File: src/rtl/fifo_ctrl_pkg.sv
// Shared types and defaults for the FIFO write arbiter.
package fifo_ctrl_pkg;

  typedef enum logic {IDLE = 1'b0, XFER = 1'b1} state_t;

  localparam int DEF_DATA_WIDTH = 8;
  localparam int DEF_NUM_REQ    = 4;
  localparam int DEF_PKT_SIZE   = 10;
  localparam int STALL_W        = 16;

endpackage

File: src/rtl/fifo_wr_arbiter_rr_picker.sv
// Round-robin winner select: first requester at or above rr_ptr, wrapping to 0.
module rr_picker
  import fifo_ctrl_pkg::*;
#(
  parameter int NUM_REQ = DEF_NUM_REQ,
  parameter int PTR_W   = $clog2(NUM_REQ)
) (
  input  logic [NUM_REQ-1:0] req,
  input  logic [PTR_W-1:0]   rr_ptr,
  output logic [NUM_REQ-1:0] win,
  output logic               valid
);

  int idx;

  always_comb begin
    win   = '0;
    valid = 1'b0;
    idx   = 0;
    for (int k = 0; k < NUM_REQ; k++) begin
      idx = int'(rr_ptr) + k;
      if (idx >= NUM_REQ) idx = idx - NUM_REQ;
      if (!valid && req[idx]) begin
        win[idx] = 1'b1;
        valid    = 1'b1;
      end
    end
  end

endmodule

File: src/rtl/fifo_wr_arbiter.sv
// Packet-granular round-robin arbiter feeding one FIFO write port.
module fifo_wr_arbiter
  import fifo_ctrl_pkg::*;
#(
  parameter int DATA_WIDTH = DEF_DATA_WIDTH,
  parameter int NUM_REQ    = DEF_NUM_REQ,
  parameter int PKT_SIZE   = DEF_PKT_SIZE
) (
  input  logic                          CLK,
  input  logic                          RST,
  input  logic [NUM_REQ-1:0]            REQ,
  input  logic [NUM_REQ*DATA_WIDTH-1:0] DATA,
  output logic [NUM_REQ-1:0]            ACK,
  output logic [NUM_REQ-1:0]            GNT,
  input  logic                          FULL,
  output logic                          W_INC,
  output logic [DATA_WIDTH-1:0]         WR_DATA,
  output logic                          BUSY,
  output logic                          PKT_DONE,
  output logic [STALL_W-1:0]            STALL_CNT
);

  localparam int         PTR_W = $clog2(NUM_REQ);
  localparam logic [7:0] LAST  = 8'(PKT_SIZE - 1);

  state_t               state, state_nxt;
  logic [PTR_W-1:0]     rr_ptr, gnt_idx;
  logic [7:0]           byte_cnt;
  logic [STALL_W-1:0]   stall_cnt;
  logic [NUM_REQ-1:0]   win;
  logic                 win_vld, last_byte;

  rr_picker #(.NUM_REQ(NUM_REQ), .PTR_W(PTR_W)) u_pick (
    .req    (REQ),
    .rr_ptr (rr_ptr),
    .win    (win),
    .valid  (win_vld)
  );

  always_comb begin
    gnt_idx = '0;
    WR_DATA = '0;
    for (int i = 0; i < NUM_REQ; i++) begin
      if (GNT[i]) begin
        gnt_idx = PTR_W'(i);
        if (state == XFER) WR_DATA = DATA[i*DATA_WIDTH +: DATA_WIDTH];
      end
    end
  end

  assign BUSY      = (state == XFER);
  assign W_INC     = BUSY & ~FULL;
  assign ACK       = GNT & {NUM_REQ{W_INC}};
  assign last_byte = W_INC && (byte_cnt == LAST);
  assign PKT_DONE  = last_byte;
  assign STALL_CNT = stall_cnt;

  always_comb begin
    state_nxt = state;
    case (state)
      IDLE:    if (win_vld)   state_nxt = XFER;
      XFER:    if (last_byte) state_nxt = IDLE;
      default: state_nxt = IDLE;
    endcase
  end

  always_ff @(posedge CLK or posedge RST) begin
    if (RST) state <= IDLE;
    else     state <= state_nxt;
  end

  // GNT is held for the whole packet; REQ is only looked at in IDLE.
  always_ff @(posedge CLK or posedge RST) begin
    if (RST) begin
      GNT       <= '0;
      rr_ptr    <= '0;
      byte_cnt  <= '0;
      stall_cnt <= '0;
    end else if (state == IDLE) begin
      if (win_vld) begin
        GNT      <= win;
        byte_cnt <= '0;
      end
    end else begin
      if (last_byte) begin
        GNT      <= '0;
        byte_cnt <= '0;
        rr_ptr   <= (gnt_idx == PTR_W'(NUM_REQ - 1)) ? '0 : gnt_idx + PTR_W'(1);
      end else if (W_INC) begin
        byte_cnt <= byte_cnt + 8'd1;
      end
      if (FULL && stall_cnt != '1) stall_cnt <= stall_cnt + STALL_W'(1);
    end
  end

endmodule

File: config.mk
export PLATFORM = ihp-sg13g2
export DESIGN_NAME = fifo_wr_arbiter
export DESIGN_NICKNAME = d
export VERILOG_FILES = /design/src/rtl/fifo_ctrl_pkg.sv /design/src/rtl/fifo_wr_arbiter_rr_picker.sv /design/src/rtl/fifo_wr_arbiter.sv
export SDC_FILE = /design/constraint.sdc
export NUM_CORES = 1
export LEC_CHECK = 0
export BUFFER_PORTS_ARGS = -buffer_cell sg13g2_buf_2
export CAP_MARGIN = 40
export CELL_PAD_IN_SITES_DETAIL_PLACEMENT = 0
export CELL_PAD_IN_SITES_GLOBAL_PLACEMENT = 2
export CORE_MARGIN = 24
export CORE_UTILIZATION = 34
export DETAILED_ROUTE_END_ITERATION = 16
export PLACE_DENSITY_LB_ADDON = 0.25
export SLEW_MARGIN = 5
export SYNTH_ARGS = -nofsm -noshare
export SYNTH_HDL_FRONTEND = slang
export SYNTH_SLANG_ARGS = --single-unit
File: constraint.sdc
create_clock -name CLK -period 2.1 [get_ports CLK]
set_clock_uncertainty 0.1 [all_clocks]
set_input_delay 0.42 -clock CLK [delete_from_list [all_inputs] [get_ports CLK]]
set_output_delay 0.42 -clock CLK [all_outputs]
set_load 0.005 [all_outputs]
After elaboration in Yosys (flattened, before gate mapping)
Cells that the tools add are included.

Reduce and logical (&&, ||, !) cells: 17. Equality and inequality tests: 5. Bitwise gates (word level): 7. Order comparisons: 12. Add/sub/neg operators: 10. Mux-type cells: 54.

Operators by type and width (count): $ge 32x1->1 const B (4); $lt 32x4->1 const B (4); $mux 32 (4); $ge 32x4->1 const B (3); $mux 8 (12); $sub 32x4->32 const B (3); $mux 4 (7); $mux 1 (19); $add 16x1->16 const B (1); $ne 16x16->1 const B (1); $or 4x4->4 (3); $logic_and 1x1->1 (9); $add 8x1->8 const B (1); $bmux 1 s2 (4); $demux 1 s2 (4); $eq 8x4->1 const B (1); $reduce_and 2->1 (4); $add 2x2->3 const B (2); $mux 2 (3); $and 4x4->4 (1); $sub 2x3->4 const B (1); $add 2x1->3 const B (1); $ge 2x3->1 const B (1); $logic_not 1->1 (3); 8 further kinds (9).

Logic and storage cells: 110. Bits in registers: 31. Output and inout port bits: 35.

Logic depth before layout (Yosys ltp)
Gate-level depths: netlist (run 1).

Depth in word-level cells: 17. Depth in mapped cells: 6. Depth with buffers taken out: 4.

Hierarchy
From an unflattened synthesis (run 1), not the netlist that was laid out.

Cells, all modules: 207. Area total of the unflattened synthesis: 3275.0 um2.

Modules (own cells, without submodules): fifo_wr_arbiter (area each 3075.4 um2, instances 1, cells each 185, seq. area each 1518.7 um2); rr_picker (area each 199.6 um2, instances 1, cells each 22, seq. area each 0.0 um2).

Worst setup path after synthesis (run 1)
OpenSTA, ideal clock, no wires.

Kind: input port to output port. Start point: input port FULL. End point: output port PKT_DONE. Stages: 2. Setup slack: 0.725 ns. Arrival time: 0.855 ns. Path buffers: 0. Required time: 1.580 ns. Path through: nand3b_1 nor4_2.

Longest elaborated chain between the ends: 3.

RTL lines: start, declared (RTL line fifo_wr_arbiter.sv:15) `input logic FULL,`; $not 1->1 (RTL line fifo_wr_arbiter.sv:52) `assign W_INC = BUSY & ~FULL;`; $and 1x1->1 (RTL line fifo_wr_arbiter.sv:52); $logic_and 1x1->1 (RTL line fifo_wr_arbiter.sv:54) `assign last_byte = W_INC && (byte_cnt == LAST);`; end, declared (RTL line fifo_wr_arbiter.sv:19) `output logic PKT_DONE,`.

No other way between the ends.

Worst setup path after layout (run 1)
Start point: register GNT[1]. End point: output port WR_DATA[3].

Longest elaborated chain between the ends: 5.

RTL lines: start, declared (RTL line fifo_wr_arbiter.sv:14) `output logic [NUM_REQ-1:0] GNT,`; start signal, assigned (RTL line fifo_wr_arbiter.sv:81) `GNT <= win;`; $mux 8 (*) (RTL line fifo_wr_arbiter.sv:44) `if (GNT[i]) begin`; $mux 8 (RTL line fifo_wr_arbiter.sv:46) `if (state == XFER) WR_DATA = DATA[i*DATA_WIDTH +: DATA_WIDTH];`; $mux 8 (*) (RTL line fifo_wr_arbiter.sv:44); $mux 8 (RTL line fifo_wr_arbiter.sv:46); $mux 8 (*) (RTL line fifo_wr_arbiter.sv:44); end, declared (RTL line fifo_wr_arbiter.sv:17) `output logic [DATA_WIDTH-1:0] WR_DATA,`.

Every way passes the cells marked *; elsewhere a longest branch is shown, timed or not.

==> flow_summary_export.csv, run 1 <==
group,metric,value,unit
clock_network,clock_latency,220,ps
logic_synthesis,synth_compound_area_frac,0.1727,
job,drv_cap,0,
logic_synthesis,synthCells,227,
clock_network,cts_max_path_buffers,2,
timing,setup_viol,0,
clock_network,cts_root_buf,"buf_4",
global_route,grt_pass1_vias,1983,
timing,hold_violations,0,
logic_synthesis,yosys_warnings,1,
timing,period_minus_slack,1743,ps
timing,fin_setup_tns,0,ps
timing,drv_fanout,0,
logic_synthesis,synth-simple-area-share,0.2981,
power,p_comb_frac,0.193,
floorplanning,rows,25,
cells_and_area,drive_gt1_frac,0.2730,
floorplanning,core_area,9480,um^2
global_route,grt_max_degree,9,
placed_design,hpwl,6.757,mm
placed_design,gp_congestion,0.6050,
clock_network,cts_tree,"done",
critical_path,crit_fanout,8,
power,switching_share,0.2313,
clock_network,clock-sinks,31,
detailed_routing,vias_per_cell,5.921,
clock_network,cts.clk_slew.worst_paths,40,ps
global_route,antenna_found_initial,0,
timing,tightest_slew,344.4,ps
timing,slew_headroom,0.8626,
global_route,grt_pass1_wl,12.66,mm
logic_synthesis,seq_area_frac_synth,0.4408,
critical_path,cp.arrival,1220,ps
critical_path,path_class,"flop to primary output",
detailed_routing,dr_total_vias,1865,
clock_network,ctsHoldBuffers,0,
critical_path,cp-end-kind,"primary output",
detailed_routing,metal3RoutedLength,4.557,mm
logic_synthesis,synth_comb_area_leader,"simple AND/OR/NAND/NOR gates",
critical_path,startpoint_type,"flop",
power,power_switching,395.4,uW
cells_and_area,antenna_cells,0,
clock_network,cts.repair.resized,0,
power,seq_power_share,0.633,
logic_synthesis,synth_mux_area_frac,0.03160,
detailed_routing,drtIter0Drc,95,
timing,rsz0062_at_grt,"false",
power,p_clk_frac,0.174,
logic_synthesis,synthXorXnorAreaFrac,0.01264,
floorplanning,chipWidth,148.7,um
power,p_total,1709,uW
detailed_routing,drc,0,
timing,max_freq,573.9,MHz
detailed_routing,ant_nets,0,
logic_synthesis,avgSynthCellArea,15.18,um^2
floorplanning,ios,74,
power,power_density,402.4,nW/um^2
run_status,status,"completed",
timing,slew_violations,0,
cells_and_area,nets,355,
detailed_routing,first_pass_iters,4,
floorplanning,die-area,22100,um^2
clock_network,htree_levels,3,
floorplanning,start_util,0.3634,
logic_synthesis,synth.distinct_cells,27,
detailed_routing,wirelength,8.378,mm
cells_and_area,fillers,599,
cells_and_area,multi_input_area,1774,um^2
cells_and_area,register_area,1519,um^2
floorplanning,fp.dieH,148.7,um
detailed_routing,route.metal4.wl,36,um
cells_and_area,syn2layout_area_growth,23.28,%
power,leakage,0.3439,uW
detailed_routing,wl_metal2,3.784,mm
clock_network,post-cts-setup-buffers,0,
worst_hold_path,worstHoldPathType,"flop to flop",
power,internal-power,1313,uW
placed_design,portBuffers,73,
global_route,grt-ovfl-total,0,
logic_synthesis,netlist_area,3446,um^2
logic_synthesis,synthFlopType,"dfrbpq_1",
logic_synthesis,ys_seq_elements,31,
logic_synthesis,synth_nets,266,
global_route,grtUsageTotal,0.05255,
detailed_routing,drt-wirelength-per-cell,26.60,um
clock_network,cts_made_buffers,9,
critical_path,cp.required,1580,ps
power,peakVddDrop,2.628,mV
floorplanning,taps,0,
timing,finalCritPeriodShare,0.8298,
[power groups by stage]
stage | Sequential (uW) | Clock, uW | Combinational [uW]
finish | 1080 | 298 | 330
detailed placement | 1090 | 0 | 335
global route | 1110 | 337 | 378
global placement | 1090 | 0 | 332
floorplan | 1060 | 0 | 208
CTS | 1080 | 309 | 335
[cells in the final DEF (no fill, tap or decap), types with 4 or more instances in the layout]
cell type / instances
buf_2: 73
nor2_1: 28
a221oi_1: 8
a21o_1: 12
or2_1: 4
nand3_1: 6
and2_1: 14
inv_1: 15
buf_4: 9
nor3_1: 13
nand2b_1: 9
a21oi_1: 28
buf_1: 11
nand4_1: 6
o21ai_1: 8
nor2b_1: 7
mux2_1: 6
dfrbpq_1: 31
nand2_1: 8
[critical path, cell delays in order, from the launching register on]
cell      delay (ps)
dfrbpq_1         230
nor2b_1          300
a221oi_1         150
nor3_1           140
a21o_1           100
buf_2             70
[cells in the mapped netlist, drive strengths merged, types with 6 or more instances]
library cell | count | area share
a221oi | 8 | 0.034
mux2 | 6 | 0.032
a21o | 12 | 0.044
buf | 6 | 0.022
inv | 14 | 0.022
nor2 | 28 | 0.059
dfrbpq | 31 | 0.44
nor3 | 15 | 0.044
nor2b | 8 | 0.022
nand3 | 6 | 0.016
o21ai | 8 | 0.021
nand2 | 8 | 0.017
a21oi | 28 | 0.074
nand4 | 6 | 0.019
and2 | 14 | 0.037
nand2b | 9 | 0.024
[metrics by stage]
stage	setup WS, ps	instance area (um^2)	instances	hold slack, ps	utilization
5_1_grt	225.1	4248	315	219.6	0.4480
6_report	357.5	4248	315	191.3	0.4480
4_1_cts	361.3	4248	315	191.7	0.4480
2_1_floorplan	725.5	3446	227	173.5	-
3_5_place_dp	562.8	4111	305	180.1	0.4337
3_3_place_gp	544.2	4111	305	184.2	0.4337
[state kept, by name, summed over array words and instances (netlist names)]
name and flops:
STALL_CNT 16, GNT 4, BUSY 1, rr_ptr 2, byte_cnt 8
[cells by family (layout without fill, tap and decap cells)]
logic type,Yosys count,after routing
muxes,6,6
buffers and inverters,20,108
xor gates and xnor gates,3,3
DFF,31,31
and+or+nand+nor,111,111
AOI/OAI and AO/OA,56,56
[per-layer routing]
metal / share of wire / global-route usage / up-vias
Metal1: - / - / 1006
Metal2: 0.45 / 0.1123 / 849
Metal3: 0.54 / 0.09876 / 10
Metal4: 0.0043 / 0 / 0
Metal5: 0 / 0 / -
[path summary, 6_finish.rpt]
kind,startpoint,to,slack [ps],cells after the start
max,GNT[1]$_DFFE_PP0P_,WR_DATA[3],360,5
min,STALL_CNT[12]$_DFFE_PP0P_,STALL_CNT[12]$_DFFE_PP0P_,190,1
max reg2reg,STALL_CNT[6]$_DFFE_PP0P_,STALL_CNT[4]$_DFFE_PP0P_,800,4
min reg2reg,STALL_CNT[12]$_DFFE_PP0P_,STALL_CNT[12]$_DFFE_PP0P_,190,1
max in group asynchronous,RST,BUSY$_DFF_PP0_,1050,4
min in group asynchronous,RST,STALL_CNT[12]$_DFFE_PP0P_,380,2
[area by class of cell]
cell class              instances  area share
clock inverters                 1    0.001282
multi-input cells             176      0.4178
clock buffers                   9     0.03076
flip-flops and latches         31      0.3575
inverters                      14     0.01794
repair buffers                 84      0.1747
(Power assumes the default switching activity.)
==> run 2: changes to the inputs <==
--- a/config.mk
+++ b/config.mk
@@ -5,12 +5,13 @@
 export SDC_FILE = /design/constraint.sdc
 export NUM_CORES = 1
 export LEC_CHECK = 0
+export ABC_AREA = 1
 export BUFFER_PORTS_ARGS = -buffer_cell sg13g2_buf_2
 export CAP_MARGIN = 40
 export CELL_PAD_IN_SITES_DETAIL_PLACEMENT = 0
 export CELL_PAD_IN_SITES_GLOBAL_PLACEMENT = 2
 export CORE_MARGIN = 24
-export CORE_UTILIZATION = 34
+export CORE_UTILIZATION = 28
 export DETAILED_ROUTE_END_ITERATION = 16
 export PLACE_DENSITY_LB_ADDON = 0.25
 export SLEW_MARGIN = 5
==> constraint.sdc (replaced) <==
create_clock -name CLK -period 1.6 [get_ports CLK]
set_clock_uncertainty 0.1 [all_clocks]
set_input_delay 0.32 -clock CLK [delete_from_list [all_inputs] [get_ports CLK]]
set_output_delay 0.32 -clock CLK [all_outputs]
set_load 0.005 [all_outputs]
==> flow_summary_export.csv, run 2 <==
group,metric,value,unit
run_status,status,"completed",
cells_and_area,design_area,5224,um^2
clock_network,cts_max_path_buffers,2,
floorplanning,core_area,13280,um^2
cells_and_area,largest_reg_flops,16,
power,peakVddDrop,5.729,mV
logic_synthesis,ys_seq_elements,31,
critical_path,cp.arrival,1590,ps
critical_path,startpoint_type,"flop",
floorplanning,chipWidth,165.4,um
clock_network,cts.clk_slew.worst_paths,40,ps
detailed_routing,drc,0,
placed_design,postPlaceCellArea,4839,um^2
clock_network,htree_levels,3,
critical_path,crit_fanout,5,
critical_path,path_class,"flop to flop",
cells_and_area,layout_common_cells,"buf_2, buf_1, nand3_1, o21ai_1, nand2_1",
logic_synthesis,netlist_top_cells_count,"nand2_1, nand3_1, o21ai_1, inv_1, nor2_1",
logic_synthesis,synth_top_area_cell,"dfrbpq_1",
placed_design,gp_congestion,0.4686,
timing,finalCritPeriodShare,0.9875,
floorplanning,rows,30,
timing,slew_violations,0,
logic_synthesis,seq_area_frac_synth,0.3937,
clock_network,clock_latency,230,ps
floorplanning,ios,74,
detailed_routing,wirelength,10.57,mm
placed_design,portBuffers,73,
timing,slew_headroom,0.9146,
logic_synthesis,synth.distinct_cells,24,
logic_synthesis,synth_top_area_frac,0.3937,
global_route,antenna_found_initial,0,
cells_and_area,fillers,930,
logic_synthesis,synthFlopType,"dfrbpq_1",
clock_network,cts_tree,"done",
global_route,grt-ovfl-total,0,
clock_network,cts_made_buffers,9,
clock_network,clock-sinks,31,
cells_and_area,antenna_cells,0,
detailed_routing,drt-wirelength-per-cell,23.32,um
cells_and_area,syn2layout_area_growth,35.42,%
timing,fin_setup_tns,0,ps
detailed_routing,dr_total_vias,2456,
logic_synthesis,synth_most_common_cell,"nand2_1",
floorplanning,taps,0,
timing,hold_violations,0,
critical_path,cp-end-kind,"flop",
logic_synthesis,synthCells,305,
logic_synthesis,synth_area_leaders,"dfrbpq_1, nand3_1, o21ai_1, nand2_1, nor2_1",
worst_hold_path,worstHoldPathType,"flop to flop",
global_route,grtUsageTotal,0.05304,
logic_synthesis,yosys_warnings,1,
timing,tightest_slew,214.2,ps
cells_and_area,drive_gt1_frac,0.2649,
detailed_routing,first_pass_iters,4,
critical_path,cp.required,1610,ps
logic_synthesis,avgSynthCellArea,12.65,um^2
cells_and_area,final_common_cell,"buf_2",
timing,max_freq,632.9,MHz
clock_network,cts_root_buf,"buf_4",
timing,drv_fanout,0,
power,p_total,3505,uW
timing,setup_viol,0,
floorplanning,start_util,0.2904,
detailed_routing,drtIter0Drc,164,
detailed_routing,ant_nets,0,
global_route,grt_pass1_vias,2380,
timing,rsz0062_at_grt,"true",
job,drv_cap,0,
floorplanning,fp.dieH,165.4,um
cells_and_area,nets,487,
cells_and_area,utilization,0.3933,
placed_design,hpwl,8.510,mm
power,leakage,0.5149,uW
floorplanning,die-area,27350,um^2
power,power_density,670.9,nW/um^2
detailed_routing,vias_per_cell,5.422,
timing,period_minus_slack,1580,ps
global_route,grt_max_degree,9,
timing,timing.hold.ws,216.0,ps
global_route,grt_pass1_wl,15.87,mm
logic_synthesis,netlist_area,3857,um^2
logic_synthesis,synth_nets,344,
-- run 2: changes by cell type in the layout (fill, tap and decap cells not counted), moves of 14 or more --
| cell | change |
|---|---|
| inv_1 | +17 |
| buf_1 | +51 |
| o21ai_1 | +31 |
| nand2_1 | +30 |
| and2_1 | -14 |
| nand3_1 | +34 |
-- run 2: cell type report --
type	count	area, um^2	share of cell area
clock buffers	15	174.2	0.03334
clock inverters	1	5.443	0.001042
inverters	37	219.5	0.04203
multi-input cells	227	2068	0.3960
flip-flops and latches	31	1526	0.2921
repair buffers	142	1230	0.2355
-- run 2: kinds of logic (layout without fill, tap and decap cells) --
group,count (synthesis),in the layout,synth area share
AO/OA/AOI/OAI,70,70,0.1674
AND/OR/NAND/NOR,147,147,0.3199
flip-flops,31,31,0.3937
buffers and inverters,47,195,0.08138
XOR/XNOR,10,10,0.03763
-- run 2: power breakdown --
part	total (uW)	switching, uW	internal (uW)
sequential	1470	117	1350
combinational	1580	878	705
clock	455	205	249
total	3500	1200	2300
-- run 2: stage by stage --
step,instances,setup WS (ps)
global placement,422,-15.69
CTS,438,16.12
global route,453,-129.7
finish,453,20.05
floorplan,305,-115.9
detailed placement,422,-41.66
-- run 2: layer usage --
metal,up-vias,wire (um),track usage
Metal1,1339,-,-
Metal2,1091,6407,0.1466
Metal3,26,4024,0.07400
Metal4,0,134,0
Metal5,-,0,0
-- run 2: final timing paths --
check,to,start,slack [ps],depth (start not counted)
max,STALL_CNT[3]$_DFFE_PP0P_,STALL_CNT[0]$_DFFE_PP0P_,20,11
min,STALL_CNT[8]$_DFFE_PP0P_,STALL_CNT[8]$_DFFE_PP0P_,220,2
max reg2reg,STALL_CNT[3]$_DFFE_PP0P_,STALL_CNT[0]$_DFFE_PP0P_,20,11
min reg2reg,STALL_CNT[8]$_DFFE_PP0P_,STALL_CNT[8]$_DFFE_PP0P_,220,2
max in group asynchronous,GNT[2]$_DFFE_PP0P_,RST,760,3
min in group asynchronous,STALL_CNT[0]$_DFFE_PP0P_,RST,360,2
-- run 2: timing repair --
item | CTS | global route
setup endpoints to repair | 9 | 38
hold buffers | 0 | 0
gates resized for setup | 1 | 24
setup buffers | 0 | 15
pin swaps | 0 | 17
-- run 2: worst max-delay path, stage by stage (launching register included) --
cell and delay (ps):
dfrbpq_2 190, nand2_2 60, nor3_2 90, nand4_1 180
nor3_2 140, nand4_1 140, buf_2 120, nor3_2 80
nand3_1 130, buf_2 130, nand3_1 50, nand2_1 60
==> run 3: changes to the inputs <==
--- a/config.mk
+++ b/config.mk
@@ -8,13 +8,14 @@
 export ABC_AREA = 1
 export BUFFER_PORTS_ARGS = -buffer_cell sg13g2_buf_2
 export CAP_MARGIN = 40
-export CELL_PAD_IN_SITES_DETAIL_PLACEMENT = 0
-export CELL_PAD_IN_SITES_GLOBAL_PLACEMENT = 2
+export CELL_PAD_IN_SITES_DETAIL_PLACEMENT = 1
+export CELL_PAD_IN_SITES_GLOBAL_PLACEMENT = 1
 export CORE_MARGIN = 24
-export CORE_UTILIZATION = 28
+export CORE_UTILIZATION = 35
 export DETAILED_ROUTE_END_ITERATION = 16
 export PLACE_DENSITY_LB_ADDON = 0.25
 export SLEW_MARGIN = 5
 export SYNTH_ARGS = -nofsm -noshare
 export SYNTH_HDL_FRONTEND = slang
 export SYNTH_SLANG_ARGS = --single-unit
+export TNS_END_PERCENT = 5
==> flow_summary_export.csv, run 3 (synthesis results as in run 2) <==
group,metric,value,unit
run_status,status,"finished, violations left",
run_status,violations,"negative setup slack",
detailed_routing,first_pass_iters,4,
detailed_routing,drc,0,
detailed_routing,wirelength,10.92,mm
cells_and_area,syn2layout_area_growth,30.39,%
detailed_routing,drt-wirelength-per-cell,25.52,um
clock_network,htree_levels,3,
cells_and_area,largest_reg_flops,16,
cells_and_area,drive_gt1_frac,0.2593,
timing,finalCritPeriodShare,1.008,
timing,period_minus_slack,1613,ps
floorplanning,chipWidth,153.0,um
floorplanning,core_area,10680,um^2
timing,slew_violations,0,
clock_network,clock-sinks,31,
cells_and_area,fillers,836,
floorplanning,ios,74,
timing,max_freq,620.1,MHz
timing,slew_headroom,0.9007,
placed_design,portBuffers,73,
cells_and_area,design_area,5030,um^2
critical_path,crit_fanout,5,
timing,drv_fanout,0,
worst_hold_path,worstHoldPathType,"flop to flop",
clock_network,clock_latency,230,ps
floorplanning,fp.dieH,153.0,um
floorplanning,start_util,0.3612,
detailed_routing,dr_total_vias,2439,
global_route,grtUsageTotal,0.06413,
clock_network,ctsHoldBuffers,0,
timing,tightest_slew,248.9,ps
cells_and_area,layout_common_cells,"buf_2, buf_1, nand3_1, o21ai_1, nand2_1",
floorplanning,rows,27,
clock_network,cts_tree,"done",
timing,setup_ws,-12.76,ps
detailed_routing,route.metal4.wl,156,um
detailed_routing,vias_per_cell,5.699,
placed_design,gp_congestion,0.4836,
critical_path,path_class,"flop to flop",
detailed_routing,metal3RoutedLength,4.142,mm
global_route,grt_pass1_vias,2575,
power,power_density,676.5,nW/um^2
timing,rsz0062_at_grt,"true",
timing,setup_viol,3,
cells_and_area,nets,468,
global_route,grt-ovfl-total,0,
global_route,antenna_found_initial,0,
global_route,grt_pass1_wl,16.91,mm
detailed_routing,wl_metal2,6.622,mm
critical_path,cp.arrival,1620,ps
clock_network,cts.clk_slew.worst_paths,40,ps
clock_network,cts_made_buffers,9,
critical_path,startpoint_type,"flop",
floorplanning,die-area,23400,um^2
cells_and_area,antenna_cells,0,
timing,hold_violations,0,
cells_and_area,utilization,0.4709,
timing,timing.hold.ws,217.0,ps
global_route,grt_max_degree,9,
detailed_routing,drtIter0Drc,145,
clock_network,cts_root_buf,"buf_4",
floorplanning,taps,0,
placed_design,postPlaceCellArea,4779,um^2
job,drv_cap,0,
power,leakage,0.3322,uW
critical_path,cp-end-kind,"flop",
power,peakVddDrop,7.105,mV
clock_network,cts_max_path_buffers,2,
detailed_routing,ant_nets,0,
placed_design,hpwl,9.003,mm
cells_and_area,final_common_cell,"buf_2",
critical_path,cp.required,1610,ps
[run 3: cell types whose count changed in the layout (fill, tap and decap cells not counted), sizes merged]
cell  change
buf      -25
[run 3: timing repair]
item,4_1_cts,5_1_grt
setup buffers,0,4
gates resized for setup,5,15
pin swaps,1,2
endpoints found under the setup margin,19,37
[run 3: power breakdown]
| group | switching [uW] | total, uW | internal [uW] |
|---|---|---|---|
| Sequential | 131 | 1480 | 1350 |
| Clock | 181 | 388 | 207 |
| Combinational | 883 | 1540 | 653 |
| Total | 1200 | 3400 | 2210 |
[run 3: final cells by class]
cell class | count | area, um^2 | area share
clock buffers | 9 | 130.6 | 0.02597
inverters | 37 | 215.9 | 0.04293
clock inverters | 1 | 5.443 | 0.001082
multi-input cells | 227 | 2067 | 0.4109
flip-flops and latches | 31 | 1522 | 0.3027
repair buffers | 123 | 1089 | 0.2165
[run 3: metrics by stage]
step / worst slack (ps) / power, uW / instances / setup TNS (ps)
floorplan: -149.1 / 2298 / 305 / -1873
global placement: -22.39 / 2912 / 414 / -68.97
detailed placement: -96.98 / 2963 / 414 / -791.1
CTS: -14.41 / 3381 / 424 / -97.32
global route: -160.0 / 3686 / 428 / -2860
finish: -12.76 / 3402 / 428 / -22.15
[run 3: worst paths after layout]
| check | cells past startpoint | endpoint | start | slack (ps) |
|---|---|---|---|---|
| min reg2reg | 2 | STALL_CNT[3]$_DFFE_PP0P_ | STALL_CNT[3]$_DFFE_PP0P_ | 220 |
| max in group asynchronous | 3 | STALL_CNT[1]$_DFFE_PP0P_ | RST | 770 |
| max reg2reg | 11 | STALL_CNT[0]$_DFFE_PP0P_ | STALL_CNT[0]$_DFFE_PP0P_ | -10 |
| min in group asynchronous | 2 | STALL_CNT[2]$_DFFE_PP0P_ | RST | 310 |
| max | 11 | STALL_CNT[0]$_DFFE_PP0P_ | STALL_CNT[0]$_DFFE_PP0P_ | -10 |
| min | 2 | STALL_CNT[3]$_DFFE_PP0P_ | STALL_CNT[3]$_DFFE_PP0P_ | 220 |
[run 3: worst max-delay path: stages, from the launching register on]
cell and delay (ps):
dfrbpq_1 190, nand2_2 90, nor3_2 100, nand4_1 150, nor3_2 130, nand4_1 140
buf_1 120, nor3_2 90, nand3_1 140, buf_2 140, nand3_1 50, nand2_1 60
[run 3: per-layer routing]
metal	vias to the layer above	GRT usage	part of all wire
Metal1	1301	-	-
Metal2	1116	0.1788	0.61
Metal3	22	0.08736	0.38
Metal4	0	0.001350	0.014
Metal5	-	0	0
